**src/rtl/move_link_pkg.sv**
```systemverilog
// Shared types and constants for the move_link frame codec.
package move_link_pkg;

  localparam logic [7:0] SYNC_DEFAULT = 8'hA5;

  // Payload carries the move word plus the colour bit, rounded up to whole bytes.
  function automatic int calc_nb(input int moveW);
    return (moveW + 8) / 8;
  endfunction

  typedef enum logic [1:0] {
    TX_IDLE,
    TX_LOAD,
    TX_WAIT
  } tx_state_e;

  typedef enum logic [1:0] {
    RX_HUNT,
    RX_PAYLOAD,
    RX_CHECK
  } rx_state_e;

endpackage

```
**src/rtl/move_link_if.sv**
```systemverilog
// Bundle of the game-controller and UART byte signals around move_link.
interface move_link_if #(
  parameter int MOVE_W = 22
);

  logic [MOVE_W-1:0] move_in;
  logic              color_in;
  logic              start_transmit;
  logic              tx_busy;
  logic [7:0]        tx_byte;
  logic              send;
  logic              tx_done;
  logic [7:0]        rx_byte;
  logic              rx_finish;
  logic [MOVE_W-1:0] move_out;
  logic              color;
  logic              end_receive;
  logic              rx_error;

  modport slave (
    input  move_in, color_in, start_transmit, tx_done, rx_byte, rx_finish,
    output tx_busy, tx_byte, send, move_out, color, end_receive, rx_error
  );

  modport master (
    output move_in, color_in, start_transmit, tx_done, rx_byte, rx_finish,
    input  tx_busy, tx_byte, send, move_out, color, end_receive, rx_error
  );

endinterface

```
**src/rtl/move_frame_rx.sv**
```systemverilog
// Receive side: hunts for SYNC, collects payload, verifies the XOR checksum
// and enforces an inter-byte timeout while inside a frame.
module move_frame_rx
  import move_link_pkg::*;
#(
  parameter int         MOVE_W      = 22,
  parameter logic [7:0] SYNC        = SYNC_DEFAULT,
  parameter int         TIMEOUT_CYC = 1000000
) (
  input  logic              clock,
  input  logic              reset,
  input  logic [7:0]        rxByte_i,
  input  logic              rxFinish_i,
  output logic [MOVE_W-1:0] moveOut_o,
  output logic              color_o,
  output logic              endReceive_o,
  output logic              rxError_o
);

  localparam int NB = calc_nb(MOVE_W);
  localparam int PW = NB * 8;
  localparam int CW = $clog2(NB + 1);
  localparam int TW = $clog2(TIMEOUT_CYC + 1);

  rx_state_e         state_q, state_d;
  logic [CW-1:0]     cnt_q, cnt_d;
  logic [7:0]        chk_q, chk_d;
  logic [PW-1:0]     shift_q, shift_d;
  logic [TW-1:0]     timer_q, timer_d;
  logic [MOVE_W-1:0] move_q, move_d;
  logic              color_q, color_d;
  logic              endRx_q, endRx_d;
  logic              rxErr_q, rxErr_d;
  logic              timedOut;

  // A byte arriving in the same cycle as expiry wins, so expiry needs silence.
  assign timedOut = !rxFinish_i && (timer_q == TW'(TIMEOUT_CYC - 1));

  always_comb begin
    state_d = state_q;
    cnt_d   = cnt_q;
    chk_d   = chk_q;
    shift_d = shift_q;
    timer_d = timer_q;
    move_d  = move_q;
    color_d = color_q;
    endRx_d = 1'b0;
    rxErr_d = 1'b0;
    case (state_q)
      RX_HUNT: begin
        timer_d = '0;
        if (rxFinish_i && rxByte_i == SYNC) begin
          cnt_d   = '0;
          chk_d   = '0;
          state_d = RX_PAYLOAD;
        end
      end
      RX_PAYLOAD: begin
        if (rxFinish_i) begin
          timer_d = '0;
          shift_d = PW'({shift_q, rxByte_i});
          chk_d   = chk_q ^ rxByte_i;
          cnt_d   = cnt_q + 1'b1;
          if (cnt_q == CW'(NB - 1)) begin
            state_d = RX_CHECK;
          end
        end else if (timedOut) begin
          timer_d = '0;
          rxErr_d = 1'b1;
          state_d = RX_HUNT;
        end else begin
          timer_d = timer_q + 1'b1;
        end
      end
      RX_CHECK: begin
        if (rxFinish_i) begin
          timer_d = '0;
          state_d = RX_HUNT;
          if (rxByte_i == chk_q) begin
            move_d  = shift_q[MOVE_W-1:0];
            color_d = shift_q[MOVE_W];
            endRx_d = 1'b1;
          end else begin
            rxErr_d = 1'b1;
          end
        end else if (timedOut) begin
          timer_d = '0;
          rxErr_d = 1'b1;
          state_d = RX_HUNT;
        end else begin
          timer_d = timer_q + 1'b1;
        end
      end
      default: state_d = RX_HUNT;
    endcase
  end

  always_ff @(posedge clock or negedge reset) begin
    if (!reset) begin
      state_q <= RX_HUNT;
      cnt_q   <= '0;
      chk_q   <= '0;
      shift_q <= '0;
      timer_q <= '0;
      move_q  <= '0;
      color_q <= 1'b0;
      endRx_q <= 1'b0;
      rxErr_q <= 1'b0;
    end else begin
      state_q <= state_d;
      cnt_q   <= cnt_d;
      chk_q   <= chk_d;
      shift_q <= shift_d;
      timer_q <= timer_d;
      move_q  <= move_d;
      color_q <= color_d;
      endRx_q <= endRx_d;
      rxErr_q <= rxErr_d;
    end
  end

  assign moveOut_o    = move_q;
  assign color_o      = color_q;
  assign endReceive_o = endRx_q;
  assign rxError_o    = rxErr_q;

endmodule

```
**src/rtl/move_link.sv**
```systemverilog
// Frame codec top: transmit FSM serialising {colour, move} as SYNC, payload,
// checksum; the independent receive path lives in move_frame_rx.
module move_link
  import move_link_pkg::*;
#(
  parameter int         MOVE_W      = 22,
  parameter logic [7:0] SYNC        = SYNC_DEFAULT,
  parameter int         TIMEOUT_CYC = 1000000
) (
  input  logic       clock,
  input  logic       reset,
  move_link_if.slave bus
);

  localparam int NB   = calc_nb(MOVE_W);
  localparam int PW   = NB * 8;
  localparam int IDXW = $clog2(NB + 2);

  tx_state_e       txState_q, txState_d;
  logic [IDXW-1:0] idx_q, idx_d;
  logic [PW-1:0]   payload_q, payload_d;
  logic [7:0]      txByte_q, txByte_d;
  logic            send_q, send_d;
  logic [7:0]      chkByte;
  logic [7:0]      payByte;
  logic [7:0]      frameByte;

  // Frame index 0 is SYNC, 1..NB the payload MSB first, NB+1 the checksum.
  always_comb begin
    chkByte = '0;
    payByte = '0;
    for (int i = 0; i < NB; i++) begin
      chkByte = chkByte ^ payload_q[PW-1-8*i -: 8];
      if (idx_q == IDXW'(i + 1)) begin
        payByte = payload_q[PW-1-8*i -: 8];
      end
    end
    if (idx_q == '0) begin
      frameByte = SYNC;
    end else if (idx_q == IDXW'(NB + 1)) begin
      frameByte = chkByte;
    end else begin
      frameByte = payByte;
    end
  end

  always_comb begin
    txState_d = txState_q;
    idx_d     = idx_q;
    payload_d = payload_q;
    txByte_d  = txByte_q;
    send_d    = 1'b0;
    case (txState_q)
      TX_IDLE: begin
        if (bus.start_transmit) begin
          payload_d = PW'({bus.color_in, bus.move_in});
          idx_d     = '0;
          txState_d = TX_LOAD;
        end
      end
      TX_LOAD: begin
        send_d    = 1'b1;
        txByte_d  = frameByte;
        txState_d = TX_WAIT;
      end
      TX_WAIT: begin
        if (bus.tx_done) begin
          if (idx_q == IDXW'(NB + 1)) begin
            txState_d = TX_IDLE;
          end else begin
            idx_d     = idx_q + 1'b1;
            txState_d = TX_LOAD;
          end
        end
      end
      default: txState_d = TX_IDLE;
    endcase
  end

  always_ff @(posedge clock or negedge reset) begin
    if (!reset) begin
      txState_q <= TX_IDLE;
      idx_q     <= '0;
      payload_q <= '0;
      txByte_q  <= '0;
      send_q    <= 1'b0;
    end else begin
      txState_q <= txState_d;
      idx_q     <= idx_d;
      payload_q <= payload_d;
      txByte_q  <= txByte_d;
      send_q    <= send_d;
    end
  end

  assign bus.tx_busy = (txState_q != TX_IDLE);
  assign bus.tx_byte = txByte_q;
  assign bus.send    = send_q;

  move_frame_rx #(
    .MOVE_W     (MOVE_W),
    .SYNC       (SYNC),
    .TIMEOUT_CYC(TIMEOUT_CYC)
  ) uRx (
    .clock       (clock),
    .reset       (reset),
    .rxByte_i    (bus.rx_byte),
    .rxFinish_i  (bus.rx_finish),
    .moveOut_o   (bus.move_out),
    .color_o     (bus.color),
    .endReceive_o(bus.end_receive),
    .rxError_o   (bus.rx_error)
  );

endmodule
```
**src/flat_wrapper.sv**
```systemverilog
// flat-port wrapper written by rule: the top's interface ports become plain ports
module move_link_flat import move_link_pkg::*;
#(
  parameter int         MOVE_W      = 22,
  parameter logic [7:0] SYNC        = SYNC_DEFAULT,
  parameter int         TIMEOUT_CYC = 1000000
)
  (clock, reset, bus_move_in, bus_color_in, bus_start_transmit, bus_tx_done, bus_rx_byte, bus_rx_finish, bus_tx_busy, bus_tx_byte, bus_send, bus_move_out, bus_color, bus_end_receive, bus_rx_error);
  move_link_if #(.MOVE_W(MOVE_W)) bus_i ();
  input  logic clock;
  input  logic reset;
  input wire logic [$bits(bus_i.move_in)-1:0] bus_move_in;
  input wire logic [$bits(bus_i.color_in)-1:0] bus_color_in;
  input wire logic [$bits(bus_i.start_transmit)-1:0] bus_start_transmit;
  input wire logic [$bits(bus_i.tx_done)-1:0] bus_tx_done;
  input wire logic [$bits(bus_i.rx_byte)-1:0] bus_rx_byte;
  input wire logic [$bits(bus_i.rx_finish)-1:0] bus_rx_finish;
  output wire logic [$bits(bus_i.tx_busy)-1:0] bus_tx_busy;
  output wire logic [$bits(bus_i.tx_byte)-1:0] bus_tx_byte;
  output wire logic [$bits(bus_i.send)-1:0] bus_send;
  output wire logic [$bits(bus_i.move_out)-1:0] bus_move_out;
  output wire logic [$bits(bus_i.color)-1:0] bus_color;
  output wire logic [$bits(bus_i.end_receive)-1:0] bus_end_receive;
  output wire logic [$bits(bus_i.rx_error)-1:0] bus_rx_error;
  assign bus_i.move_in = bus_move_in;
  assign bus_i.color_in = bus_color_in;
  assign bus_i.start_transmit = bus_start_transmit;
  assign bus_i.tx_done = bus_tx_done;
  assign bus_i.rx_byte = bus_rx_byte;
  assign bus_i.rx_finish = bus_rx_finish;
  assign bus_tx_busy = bus_i.tx_busy;
  assign bus_tx_byte = bus_i.tx_byte;
  assign bus_send = bus_i.send;
  assign bus_move_out = bus_i.move_out;
  assign bus_color = bus_i.color;
  assign bus_end_receive = bus_i.end_receive;
  assign bus_rx_error = bus_i.rx_error;
  move_link #(.MOVE_W(MOVE_W), .SYNC(SYNC), .TIMEOUT_CYC(TIMEOUT_CYC)) u_core (.clock(clock), .reset(reset), .bus(bus_i));
endmodule
```
**config.mk**
```make
export PLATFORM = asap7
export DESIGN_NAME = move_link_flat
export DESIGN_NICKNAME = d
export VERILOG_FILES = /design/src/rtl/move_link_pkg.sv /design/src/rtl/move_link_if.sv /design/src/rtl/move_frame_rx.sv /design/src/rtl/move_link.sv /design/src/flat_wrapper.sv
export SDC_FILE = /design/constraint.sdc
export NUM_CORES = 1
export LEC_CHECK = 0
export BUFFER_PORTS_ARGS = -buffer_cell BUFx2_ASAP7_75t_R
export CAP_MARGIN = 20
export CORE_MARGIN = 0.5
export CORE_UTILIZATION = 50
export CORNER = BC
export DETAILED_ROUTE_END_ITERATION = 12
export GPL_ROUTABILITY_DRIVEN = 0
export PLACE_DENSITY = 0.73
export REMOVE_ABC_BUFFERS = 1
export SYNTH_ARGS = -nofsm -noshare
export SYNTH_HDL_FRONTEND = slang
export SYNTH_HIERARCHICAL = 1
export SYNTH_MINIMUM_KEEP_SIZE = 0
export SYNTH_SLANG_ARGS = --single-unit
```
**constraint.sdc**
```tcl
# times in ps, capacitances in fF
create_clock -name clock -period 250 [get_ports clock]
set_clock_uncertainty 20 [all_clocks]
set_input_delay 25 -clock clock [delete_from_list [all_inputs] [get_ports clock]]
set_output_delay 25 -clock clock [all_outputs]
set_load 0.5 [all_outputs]
```
==> load_flow_metrics.sql, run 1 <==
INSERT INTO impl_metrics (metric_group, metric, value, unit) VALUES
('setup_path', 'path_max_fanout', '11', ''),
('clock_tree', 'cts_hold_buf', '141', ''),
('setup_path', 'cp-start-kind', 'flip-flop', ''),
('cells_and_area', 'final_cell_mix', 'BUFx2_ASAP7_75t_R, DFFASRHQNx1_ASAP7_75t_R, TIEHIx1_ASAP7_75t_R', ''),
('sta', 'maximum_frequency_from_static_timing_analysis', '4120', 'MHz'),
('clock_tree', 'cts_setup_buffers', '0', ''),
('flow_run', 'max_cap_violations', '0', ''),
('synthesis', 'syn_avg_cell_area', '0.157', 'um2'),
('cells_and_area', 'areaGrowthSynthToFinish', '29.5', '%'),
('setup_path', 'rr_startpoint', 'u_core/uRx/state_q[1]$_DFFE_PN0P_', ''),
('setup_path', 'timing_worst_setup_path_type', 'reg -> reg', ''),
('drt', 'vias_per_cell', '6.63', ''),
('drt', 'drt-pass1-iter-count', '5', ''),
('sta', 'period_share', '97.0', '%'),
('global_route', 'grt_start_max_net_pins', '37', ''),
('power', 'power_density', '28200', 'nW/um2'),
('synthesis', 'ys_seq_elements', '117', ''),
('clock_tree', 'cts.path.max_buffers', '2', ''),
('clock_tree', 'cts.sinks', '117', ''),
('place', 'post_dp_cell_area', '102', 'um2'),
('floorplan', 'pin_count', '71', ''),
('drt', 'wl_m2', '621', 'um'),
('setup_path', 'timing.critical_path.slowest_cell_delay', '61', 'ps'),
('clock_tree', 'tritoncts_clock_tree', 'done', ''),
('synthesis', 'synthCells', '581', ''),
('worst_hold_path', 'min-delay-path-class', 'in -> async', ''),
('sta', 'timing.final.max_slew_violations', '0', ''),
('setup_path', 'setup.worst_path.end_class', 'flip-flop', ''),
('cells_and_area', 'multi_input_area', '40.1', 'um2'),
('setup_path', 'critical_path.startpoint', 'u_core/uRx/state_q[1]$_DFFE_PN0P_', ''),
('clock_tree', 'cts-htree-levels', '4', ''),
('place', 'hpwlAfterDp', '1140', 'um'),
('floorplan', 'rows', '49', ''),
('setup_path', 'arrival', '277', 'ps'),
('sta', 'layout_min_cycle_time', '242', 'ps'),
('synthesis', 'yosysUniqueCellTypes', '42', ''),
('status', 'status', 'finished clean', ''),
('synthesis', 'synth.yosys.seq_area_share', '48.7', '%'),
('sta', 'setup_violations', '0', ''),
('clock_tree', 'cts_made_buffers', '17', ''),
('sta', 'final_hold_viol_count', '0', ''),
('drt', 'remaining_drc_errors', '0', ''),
('cells_and_area', 'layout.cells.most_common', 'BUFx2_ASAP7_75t_R', ''),
('clock_tree', 'clk_pin_slew_worst_paths', '10', 'ps'),
('global_route', 'grt_first_pass_wirelength', '3050', 'um'),
('cells_and_area', 'final_net_count', '946', ''),
('clock_tree', 'clk-insertion-delay-late', '62', 'ps'),
('clock_tree', 'cts_resized', '0', ''),
('sta', 'rsz_0062_raised_after_global_routing', 'false', ''),
('floorplan', 'dieHeight', '14.5', 'um'),
('synthesis', 'synthDominantAreaCellType', 'DFFASRHQNx1_ASAP7_75t_R', ''),
('synthesis', 'yosys_warnings', '34', ''),
('synthesis', 'ys.flop_type', 'DFFASRHQNx1_ASAP7_75t_R', ''),
('drt', 'detailroute.wirelength.m4', '181', 'um'),
('floorplan', 'area_of_the_die', '210', 'um2'),
('power', 'peakVddDrop', '7250', 'uV'),
('synthesis', 'netlist.area_leader.share', '48.7', '%'),
('setup_path', 'crit_path_cell_trace', 'NOR2x1, OR4x1, OR3x1, OA211x2', ''),
('sta', 'worst_slew_margin_rel', '68.0', '%'),
('clock_tree', 'ctsRootBufferMaster', 'BUFx4_ASAP7_75t_R', ''),
('drt', 'routed.top_layer', 'M5', ''),
('floorplan', 'initial_utilization', '51.2', '%'),
('drt', 'ant_nets', '0', ''),
('setup_path', 'crit_path_top_delay_cell', 'OR4x1_ASAP7_75t_R', ''),
('global_route', 'grt-ovfl-total', '0', ''),
('drt', 'num_vias', '6757', ''),
('cells_and_area', 'layout.core_utilization', '66.3', '%'),
('setup_path', 'reg2regPathDepth', '4', ''),
('place', 'place.port_buffers', '70', ''),
('drt', 'route.detailed.wl_per_inst', '1.80', 'um'),
('cells_and_area', 'antenna_cells_inserted', '0', '');
-- critical path: cells and delay by family, from the launching register on --
| kind | cells | cell delay, ps |
|---|---|---|
| compound gates | 1 | 27 |
| flops | 1 | 57 |
| simple gates | 3 | 127 |
-- routing by layer --
layer / track usage [%] / vias to the layer above
M2: 25.3 / 3674
M6: 0 / 0
M5: 2.77 / 0
M7: 0 / -
M3: 23.7 / 464
M4: 3.13 / 73
M1: - / 2546
-- synth_stat cells (3+ instances only) --
master and n:
AOI22x1_ASAP7_75t_R 7, BUFx3_ASAP7_75t_R 11, OA21x2_ASAP7_75t_R 10, OA31x2_ASAP7_75t_R 9
OR3x1_ASAP7_75t_R 19, AO21x1_ASAP7_75t_R 39, OR2x2_ASAP7_75t_R 8, OR4x2_ASAP7_75t_R 5
OR4x1_ASAP7_75t_R 13, AOI21x1_ASAP7_75t_R 39, DFFASRHQNx1_ASAP7_75t_R 117, AO22x1_ASAP7_75t_R 4
OAI21x1_ASAP7_75t_R 24, OR5x1_ASAP7_75t_R 4, OR3x2_ASAP7_75t_R 3, AND3x1_ASAP7_75t_R 9
NAND2x1_ASAP7_75t_R 26, BUFx2_ASAP7_75t_R 17, NOR2x1_ASAP7_75t_R 32, AND2x2_ASAP7_75t_R 23
OA211x2_ASAP7_75t_R 22, INVx1_ASAP7_75t_R 55, AND4x1_ASAP7_75t_R 28, XNOR2x2_ASAP7_75t_R 9
BUFx6f_ASAP7_75t_R 8, XOR2x2_ASAP7_75t_R 19
-- through the flow --
stage / setup WS [ps] / total power, mW / hold slack, ps / setup TNS [ps] / cells
detailed placement: 17.4 / 2.31 / 18.8 / 0 / 847
CTS: 14.2 / 3.30 / 0.326 / 0 / 1018
finish: 7.56 / 3.32 / 0.150 / 0 / 1019
global placement: 21.2 / 2.28 / 18.3 / 0 / 847
global route: 2.21 / 3.42 / 1.04 / 0 / 1019
floorplan: -41.5 / 2.10 / -11.9 / -612 / 658
-- flip-flops by register name (all words and copies together) (netlist names) --
signal / cells
u_core/payload_q: 23
u_core/bus.tx_byte: 8
u_core/uRx/shift_q: 23
u_core/uRx/moveOut_o: 22
u_core/uRx/cnt_q: 2
u_core/txState_q: 2
u_core/uRx/timer_q: 20
u_core/uRx/state_q: 2
u_core/uRx/endReceive_o: 1
u_core/uRx/chk_q: 8
u_core/uRx/rxError_o: 1
u_core/uRx/color_o: 1
u_core/bus.send: 1
u_core/idx_q: 3
-- worst paths after layout --
| check | to | slack [ps] |
|---|---|---|
| max | u_core/uRx/timer_q[16]$_DFFE_PN0P_ | 8 |
| min | u_core/uRx/moveOut_o[20]$_DFFE_PN0P_ | 0.1 |
| max reg2reg | u_core/uRx/timer_q[16]$_DFFE_PN0P_ | 8 |
| min reg2reg | u_core/bus.tx_byte[4]$_DFFE_PN0P_ | 19 |
| max in group asynchronous | u_core/uRx/shift_q[15]$_DFFE_PN0P_ | 172 |
| min in group clock | u_core/uRx/moveOut_o[0]$_DFFE_PN0P_ | 2 |
-- logic make-up after synthesis --
kind of cell | synth area share [%]
XOR/XNOR | 4.93
AO/OA/AOI/OAI | 20.4
AND/OR/NAND/NOR | 18.6
buffers and inverters | 7.26
other | 0.0960
flip-flops | 48.7
-- final cells by class --
cell class / instances / share of cell area, %
Sequential cell: 117 / 37.6
Inverter: 59 / 2.31
Multi-Input combinational cell: 365 / 34.0
Tap cell: 98 / 2.42
Clock buffer: 25 / 4.06
Clock inverter: 5 / 0.371
Tie cell: 117 / 4.34
Timing Repair Buffer: 233 / 14.9
-- report_power, final --
| part | total [mW] | switching, mW | internal [mW] |
|---|---|---|---|
| logic | 1.31 | 0.577 | 0.737 |
| clock network | 0.838 | 0.296 | 0.542 |
| registers | 1.17 | 0.233 | 0.938 |
Power figures use the tool's default switching activity.
==> inputs of run 2 (changes only) <==
- REMOVE_ABC_BUFFERS: 1 -> default
==> load_flow_metrics.sql, run 2 (synthesis results as in run 1) <==
INSERT INTO impl_metrics (metric_group, metric, value, unit) VALUES
('status', 'status', 'finished clean', ''),
('cells_and_area', 'antenna_cells_inserted', '0', ''),
('cells_and_area', 'final_cell_mix', 'BUFx2_ASAP7_75t_R, DFFASRHQNx1_ASAP7_75t_R, TIEHIx1_ASAP7_75t_R', ''),
('clock_tree', 'cts_setup_buffers', '0', ''),
('drt', 'ant_nets', '0', ''),
('clock_tree', 'cts_resized', '0', ''),
('power', 'power_frac_seq', '35.5', '%'),
('setup_path', 'reg2regPathDepth', '4', ''),
('setup_path', 'path_max_fanout', '11', ''),
('drt', 'finalWirelength', '1780', 'um'),
('power', 'cellInternalPower', '2.27', 'mW'),
('clock_tree', 'cts.path.max_buffers', '2', ''),
('cells_and_area', 'regArea', '44.4', 'um2'),
('setup_path', 'required', '285', 'ps'),
('power', 'power_density', '28600', 'nW/um2'),
('floorplan', 'pin_count', '71', ''),
('sta', 'post-route-worst-setup-slack', '11.9', 'ps'),
('setup_path', 'r2r_slack', '12', 'ps'),
('worst_hold_path', 'hp-start', 'bus_move_in[5]', ''),
('sta', 'period_share', '95.2', '%'),
('floorplan', 'initial_utilization', '51.2', '%'),
('setup_path', 'rr_startpoint', 'u_core/uRx/state_q[1]$_DFFE_PN0P_', ''),
('drt', 'vias_per_cell', '6.67', ''),
('setup_path', 'timing_worst_setup_path_type', 'reg -> reg', ''),
('cells_and_area', 'drive_above_1_share', '41.0', '%'),
('global_route', 'grt-ovfl-total', '0', ''),
('power', 'net_sw_share', '32.6', '%'),
('drt', 'num_vias', '6742', ''),
('clock_tree', 'clk-insertion-delay-late', '62', 'ps'),
('sta', 'maximum_frequency_from_static_timing_analysis', '4200', 'MHz'),
('power', 'power_frac_comb', '37.4', '%'),
('setup_path', 'rr_endpoint', 'u_core/uRx/timer_q[14]$_DFFE_PN0P_', ''),
('cells_and_area', 'layout.cells.most_common', 'BUFx2_ASAP7_75t_R', ''),
('setup_path', 'arrival', '273', 'ps'),
('worst_hold_path', 'hold_path_end', 'u_core/payload_q[5]$_DFFE_PN0P_', ''),
('sta', 'rsz_0062_raised_after_global_routing', 'false', ''),
('sta', 'worst_slew_margin_rel', '36.3', '%'),
('global_route', 'vias_in_the_first_global_route', '6238', ''),
('floorplan', 'rows', '49', ''),
('clock_tree', 'clk_pin_slew_worst_paths', '11', 'ps'),
('sta', 'setup_violations', '0', ''),
('worst_hold_path', 'min-delay-path-class', 'in -> reg', ''),
('sta', 'tightest_slew', '204', 'ps'),
('drt', 'violation_count_after_the_first_detailed_routing_iteration', '223', ''),
('clock_tree', 'cts.sinks', '117', ''),
('setup_path', 'cp-start-kind', 'flip-flop', ''),
('power', 'clock_power_share', '27.2', '%'),
('place', 'hpwlAfterDp', '1130', 'um'),
('power', 'power.net_switching', '1.10', 'mW'),
('power', 'leakagePower', '64.1', 'nW'),
('floorplan', 'horizontal_extent_of_the_die', '14.5', 'um'),
('sta', 'final.setup.tns', '0', 'ps'),
('power', 'peakVddDrop', '7740', 'uV'),
('floorplan', 'fp.coreArea', '178', 'um2'),
('clock_tree', 'tritoncts_clock_tree', 'done', ''),
('place', 'place.port_buffers', '70', ''),
('clock_tree', 'ctsRootBufferMaster', 'BUFx4_ASAP7_75t_R', ''),
('sta', 'final_hold_viol_count', '0', ''),
('drt', 'remaining_drc_errors', '0', ''),
('cells_and_area', 'multi_input_area', '40.1', 'um2'),
('floorplan', 'dieHeight', '14.5', 'um'),
('cells_and_area', 'areaGrowthSynthToFinish', '29.1', '%'),
('drt', 'route.detailed.wl_per_inst', '1.76', 'um'),
('global_route', 'grt_first_pass_wirelength', '2950', 'um'),
('flow_run', 'max_cap_violations', '0', ''),
('sta', 'layout_min_cycle_time', '238', 'ps'),
('setup_path', 'setup.worst_path.end_class', 'flip-flop', ''),
('global_route', 'grt_start_max_net_pins', '57', ''),
('clock_tree', 'cts-htree-levels', '4', ''),
('cells_and_area', 'final_net_count', '938', ''),
('floorplan', 'area_of_the_die', '210', 'um2'),
('global_route', 'grt_util_all_layers', '10.8', '%'),
('drt', 'drt-pass1-iter-count', '4', ''),
('sta', 'timing.final.max_slew_violations', '0', ''),
('place', 'dpl_worst_slack', '16.7', 'ps'),
('cells_and_area', 'layout.filler_cells', '888', ''),
('clock_tree', 'cts_made_buffers', '17', ''),
('cells_and_area', 'layout.core_utilization', '66.1', '%'),
('worst_hold_path', 'holdPathStages', '6', '');
run 2: per-layer routing:
metal	global-route usage, %	routed length, um	vias up
M7	0	0	-
M6	0	0	0
M5	2.87	43	0
M4	3.06	142	66
M3	22.2	940	380
M2	24.8	649	3766
M1	-	-	2530
run 2: what timing repair did:
item	CTS	global route
hold buffers	141	0
setup endpoints to repair	0	0
endpoints found under the hold margin	166	0
run 2: worst max path at each step:
stage	from	slack [ps]	cells after the start	endpoint
finish	u_core/uRx/state_q[1]$_DFFE_PN0P_	12	4	u_core/uRx/timer_q[14]$_DFFE_PN0P_
global route	u_core/uRx/state_q[1]$_DFFE_PN0P_	6	4	u_core/uRx/timer_q[14]$_DFFE_PN0P_
CTS	u_core/uRx/state_q[1]$_DFFE_PN0P_	14	4	u_core/uRx/timer_q[14]$_DFFE_PN0P_
detailed placement	u_core/uRx/state_q[1]$_DFFE_PN0P_	17	4	u_core/uRx/timer_q[14]$_DFFE_PN0P_
global placement	u_core/uRx/state_q[1]$_DFFE_PN0P_	20	4	u_core/uRx/timer_q[16]$_DFFE_PN0P_
floorplan	u_core/uRx/state_q[1]$_DFFE_PN0P_	40	6	u_core/uRx/chk_q[2]$_DFFE_PN0P_
run 2: final cells by class:
cell class                 instances  share of cell area, %
sequential                       117                   37.7
multi-input combinational        365                   34.1
timing repair buffer             225                   14.3
clock buffer                      26                   4.60
tie                              117                   4.35
tap                               98                   2.43
inverter                          59                   2.32
clock inverter                     4                  0.260
run 2: power by group through the flow:
stage          clock network [mW]  registers (mW)  logic (mW)
6_report                    0.915            1.19        1.26
5_1_grt                     0.945            1.21        1.31
3_5_place_dp                    0            1.20        1.08
2_1_floorplan                   0            1.14        1.04
4_1_cts                     0.918            1.19        1.24
3_3_place_gp                    0            1.20        1.07
run 2: worst max-delay path, stage by stage, from the launching register on:
cell and delay (ps):
DFFASRHQNx1_ASAP7_75t_R 56, NOR2x1_ASAP7_75t_R 36, OR4x1_ASAP7_75t_R 61, OR3x1_ASAP7_75t_R 29, OA211x2_ASAP7_75t_R 27
run 2: through the flow:
| step | total power [mW] | hold slack [ps] | cells | cell area [um2] |
|---|---|---|---|---|
| floorplan | 2.18 | -11.9 | 696 | 96.2 |
| global placement | 2.26 | 18.4 | 840 | 102 |
| detailed placement | 2.28 | 19.1 | 840 | 102 |
| CTS | 3.35 | 1.48 | 1011 | 118 |
| global route | 3.46 | 1.61 | 1011 | 118 |
| finish | 3.37 | 2.48 | 1011 | 118 |
==> inputs of run 3 (changes only) <==
- CTS_BUF_LIST: default -> BUFx16f_ASAP7_75t_R
==> load_flow_metrics.sql, run 3 (synthesis results as in run 1) <==
INSERT INTO impl_metrics (metric_group, metric, value, unit) VALUES
('status', 'status', 'finished clean', ''),
('place', 'hpwlAfterDp', '1130', 'um'),
('floorplan', 'initial_utilization', '51.2', '%'),
('clock_tree', 'cts_hold_buf', '93', ''),
('sta', 'setup_violations', '0', ''),
('cells_and_area', 'antenna_cells_inserted', '0', ''),
('drt', 'violation_count_after_the_first_detailed_routing_iteration', '215', ''),
('clock_tree', 'cts.path.max_buffers', '2', ''),
('power', 'net_sw_share', '33.2', '%'),
('drt', 'detailroute.wirelength.m4', '137', 'um'),
('global_route', 'grt-ovfl-total', '0', ''),
('global_route', 'grt_first_pass_wirelength', '2800', 'um'),
('clock_tree', 'cts-htree-levels', '4', ''),
('clock_tree', 'cts_made_buffers', '17', ''),
('power', 'peakVddDrop', '9520', 'uV'),
('setup_path', 'arrival', '259', 'ps'),
('sta', 'worst_slew_margin_rel', '36.9', '%'),
('clock_tree', 'cts_resized', '0', ''),
('cells_and_area', 'final_cell_mix', 'BUFx2_ASAP7_75t_R, DFFASRHQNx1_ASAP7_75t_R, TIEHIx1_ASAP7_75t_R', ''),
('power', 'power.net_switching', '1.12', 'mW'),
('setup_path', 'timing_worst_setup_path_type', 'reg -> reg', ''),
('sta', 'maximum_frequency_from_static_timing_analysis', '4150', 'MHz'),
('sta', 'final.setup.tns', '0', 'ps'),
('clock_tree', 'clk_pin_slew_worst_paths', '9', 'ps'),
('sta', 'tightest_slew', '202', 'ps'),
('flow_run', 'max_cap_violations', '0', ''),
('drt', 'num_vias', '6485', ''),
('setup_path', 'path_max_fanout', '11', ''),
('clock_tree', 'cts_setup_buffers', '0', ''),
('sta', 'layout_min_cycle_time', '241', 'ps'),
('drt', 'finalWirelength', '1680', 'um'),
('global_route', 'grt_start_max_net_pins', '82', ''),
('floorplan', 'horizontal_extent_of_the_die', '14.5', 'um'),
('global_route', 'grt_util_all_layers', '10.2', '%'),
('floorplan', 'area_of_the_die', '210', 'um2'),
('drt', 'vias_per_cell', '6.73', ''),
('drt', 'wl_m2', '627', 'um'),
('setup_path', 'required', '269', 'ps'),
('clock_tree', 'ctsRootBufferMaster', 'BUFx16f_ASAP7_75t_R', ''),
('cells_and_area', 'layout.cells.most_common', 'BUFx2_ASAP7_75t_R', ''),
('drt', 'remaining_drc_errors', '0', ''),
('cells_and_area', 'areaGrowthSynthToFinish', '25.9', '%'),
('setup_path', 'setup.worst_path.end_class', 'flip-flop', ''),
('cells_and_area', 'drive_above_1_share', '37.8', '%'),
('power', 'power_frac_comb', '35.6', '%'),
('power', 'cellInternalPower', '2.25', 'mW'),
('floorplan', 'pin_count', '71', ''),
('worst_hold_path', 'min-delay-path-class', 'in -> reg', ''),
('clock_tree', 'tritoncts_clock_tree', 'done', ''),
('floorplan', 'rows', '49', ''),
('cells_and_area', 'final_net_count', '891', ''),
('global_route', 'vias_in_the_first_global_route', '6002', ''),
('drt', 'route.detailed.wl_per_inst', '1.74', 'um'),
('floorplan', 'dieHeight', '14.5', 'um'),
('place', 'place.port_buffers', '70', ''),
('cells_and_area', 'postLayoutCellArea', '115', 'um2'),
('power', 'power_frac_seq', '35.4', '%'),
('sta', 'period_share', '96.3', '%'),
('drt', 'drt-pass1-iter-count', '4', ''),
('floorplan', 'fp.coreArea', '178', 'um2'),
('setup_path', 'cp-start-kind', 'flip-flop', ''),
('drt', 'ant_nets', '0', ''),
('sta', 'timing.final.max_slew_violations', '0', ''),
('clock_tree', 'clk-insertion-delay-late', '46', 'ps'),
('place', 'post_dp_cell_area', '102', 'um2'),
('power', 'leakagePower', '62.2', 'nW'),
('power', 'power_density', '29400', 'nW/um2'),
('drt', 'wire_length_on_m3', '882', 'um'),
('sta', 'rsz_0062_raised_after_global_routing', 'false', ''),
('sta', 'final_hold_viol_count', '0', ''),
('power', 'clock_power_share', '29.0', '%'),
('clock_tree', 'cts.sinks', '117', '');
## run 3: cell count changes in the layout (fill, tap and decap cells not counted), sizes merged
| cell | delta |
|---|---|
| BUF | -56 |
| INV | +9 |
## run 3: path summary, 6_finish.rpt
kind | startpoint | end | slack, ps | depth (start not counted)
min in group asynchronous | reset | u_core/uRx/timer_q[12]$_DFFE_PN0P_ | 3 | 5
worst min-delay path | bus_tx_done | u_core/idx_q[0]$_DFFE_PN0P_ | 1 | 4
worst max-delay path | u_core/uRx/state_q[1]$_DFFE_PN0P_ | u_core/uRx/timer_q[14]$_DFFE_PN0P_ | 9 | 4
worst max register to register | u_core/uRx/state_q[1]$_DFFE_PN0P_ | u_core/uRx/timer_q[14]$_DFFE_PN0P_ | 9 | 4
worst min register to register | u_core/uRx/shift_q[15]$_DFFE_PN0P_ | u_core/uRx/shift_q[15]$_DFFE_PN0P_ | 19 | 1
max in group asynchronous | reset | u_core/payload_q[3]$_DFFE_PN0P_ | 135 | 5
## run 3: worst max-delay path, cell delays in order (launching register included)
cell	delay, ps
DFFASRHQNx1_ASAP7_75t_R	56
NOR2x1_ASAP7_75t_R	36
OR4x1_ASAP7_75t_R	61
OR3x1_ASAP7_75t_R	29
OA211x2_ASAP7_75t_R	27
## run 3: stage by stage
stage,cells,worst slack (ps),hold WS [ps],util (%),power (mW)
2_1_floorplan,696,39.8,-11.9,-,2.18
3_3_place_gp,840,20.4,18.4,57.1,2.26
3_5_place_dp,840,16.7,19.1,57.1,2.28
4_1_cts,963,13.6,0.0599,64.5,3.37
5_1_grt,964,5.15,0.231,64.5,3.47
6_report,964,9.14,1.43,64.5,3.38
## run 3: per-layer routing
layer | track usage [%] | up-vias | share of wire [%]
M3 | 20.7 | 351 | 53
M1 | - | 2436 | -
M6 | 0 | 0 | 0
M5 | 2.34 | 0 | 1.9
M2 | 24.2 | 3633 | 37
M7 | 0 | - | 0
M4 | 2.72 | 65 | 8.2
## run 3: power groups by stage
| stage | clock network, mW | registers [mW] | logic [mW] |
|---|---|---|---|
| after floorplan | 0 | 1.14 | 1.04 |
| after global placement | 0 | 1.20 | 1.07 |
| after detailed placement | 0 | 1.20 | 1.08 |
| after CTS | 0.985 | 1.19 | 1.19 |
| after global routing | 1.01 | 1.21 | 1.25 |
| final | 0.980 | 1.19 | 1.20 |
## run 3: final cells by class
type	instances	area, um2
tap	98	2.86
clock buffer	17	5.45
tie	117	5.12
inverter	59	2.73
timing repair buffer	178	13.4
multi-input combinational	365	40.1
clock inverter	13	0.831
fill	900	63.1
sequential	117	44.4
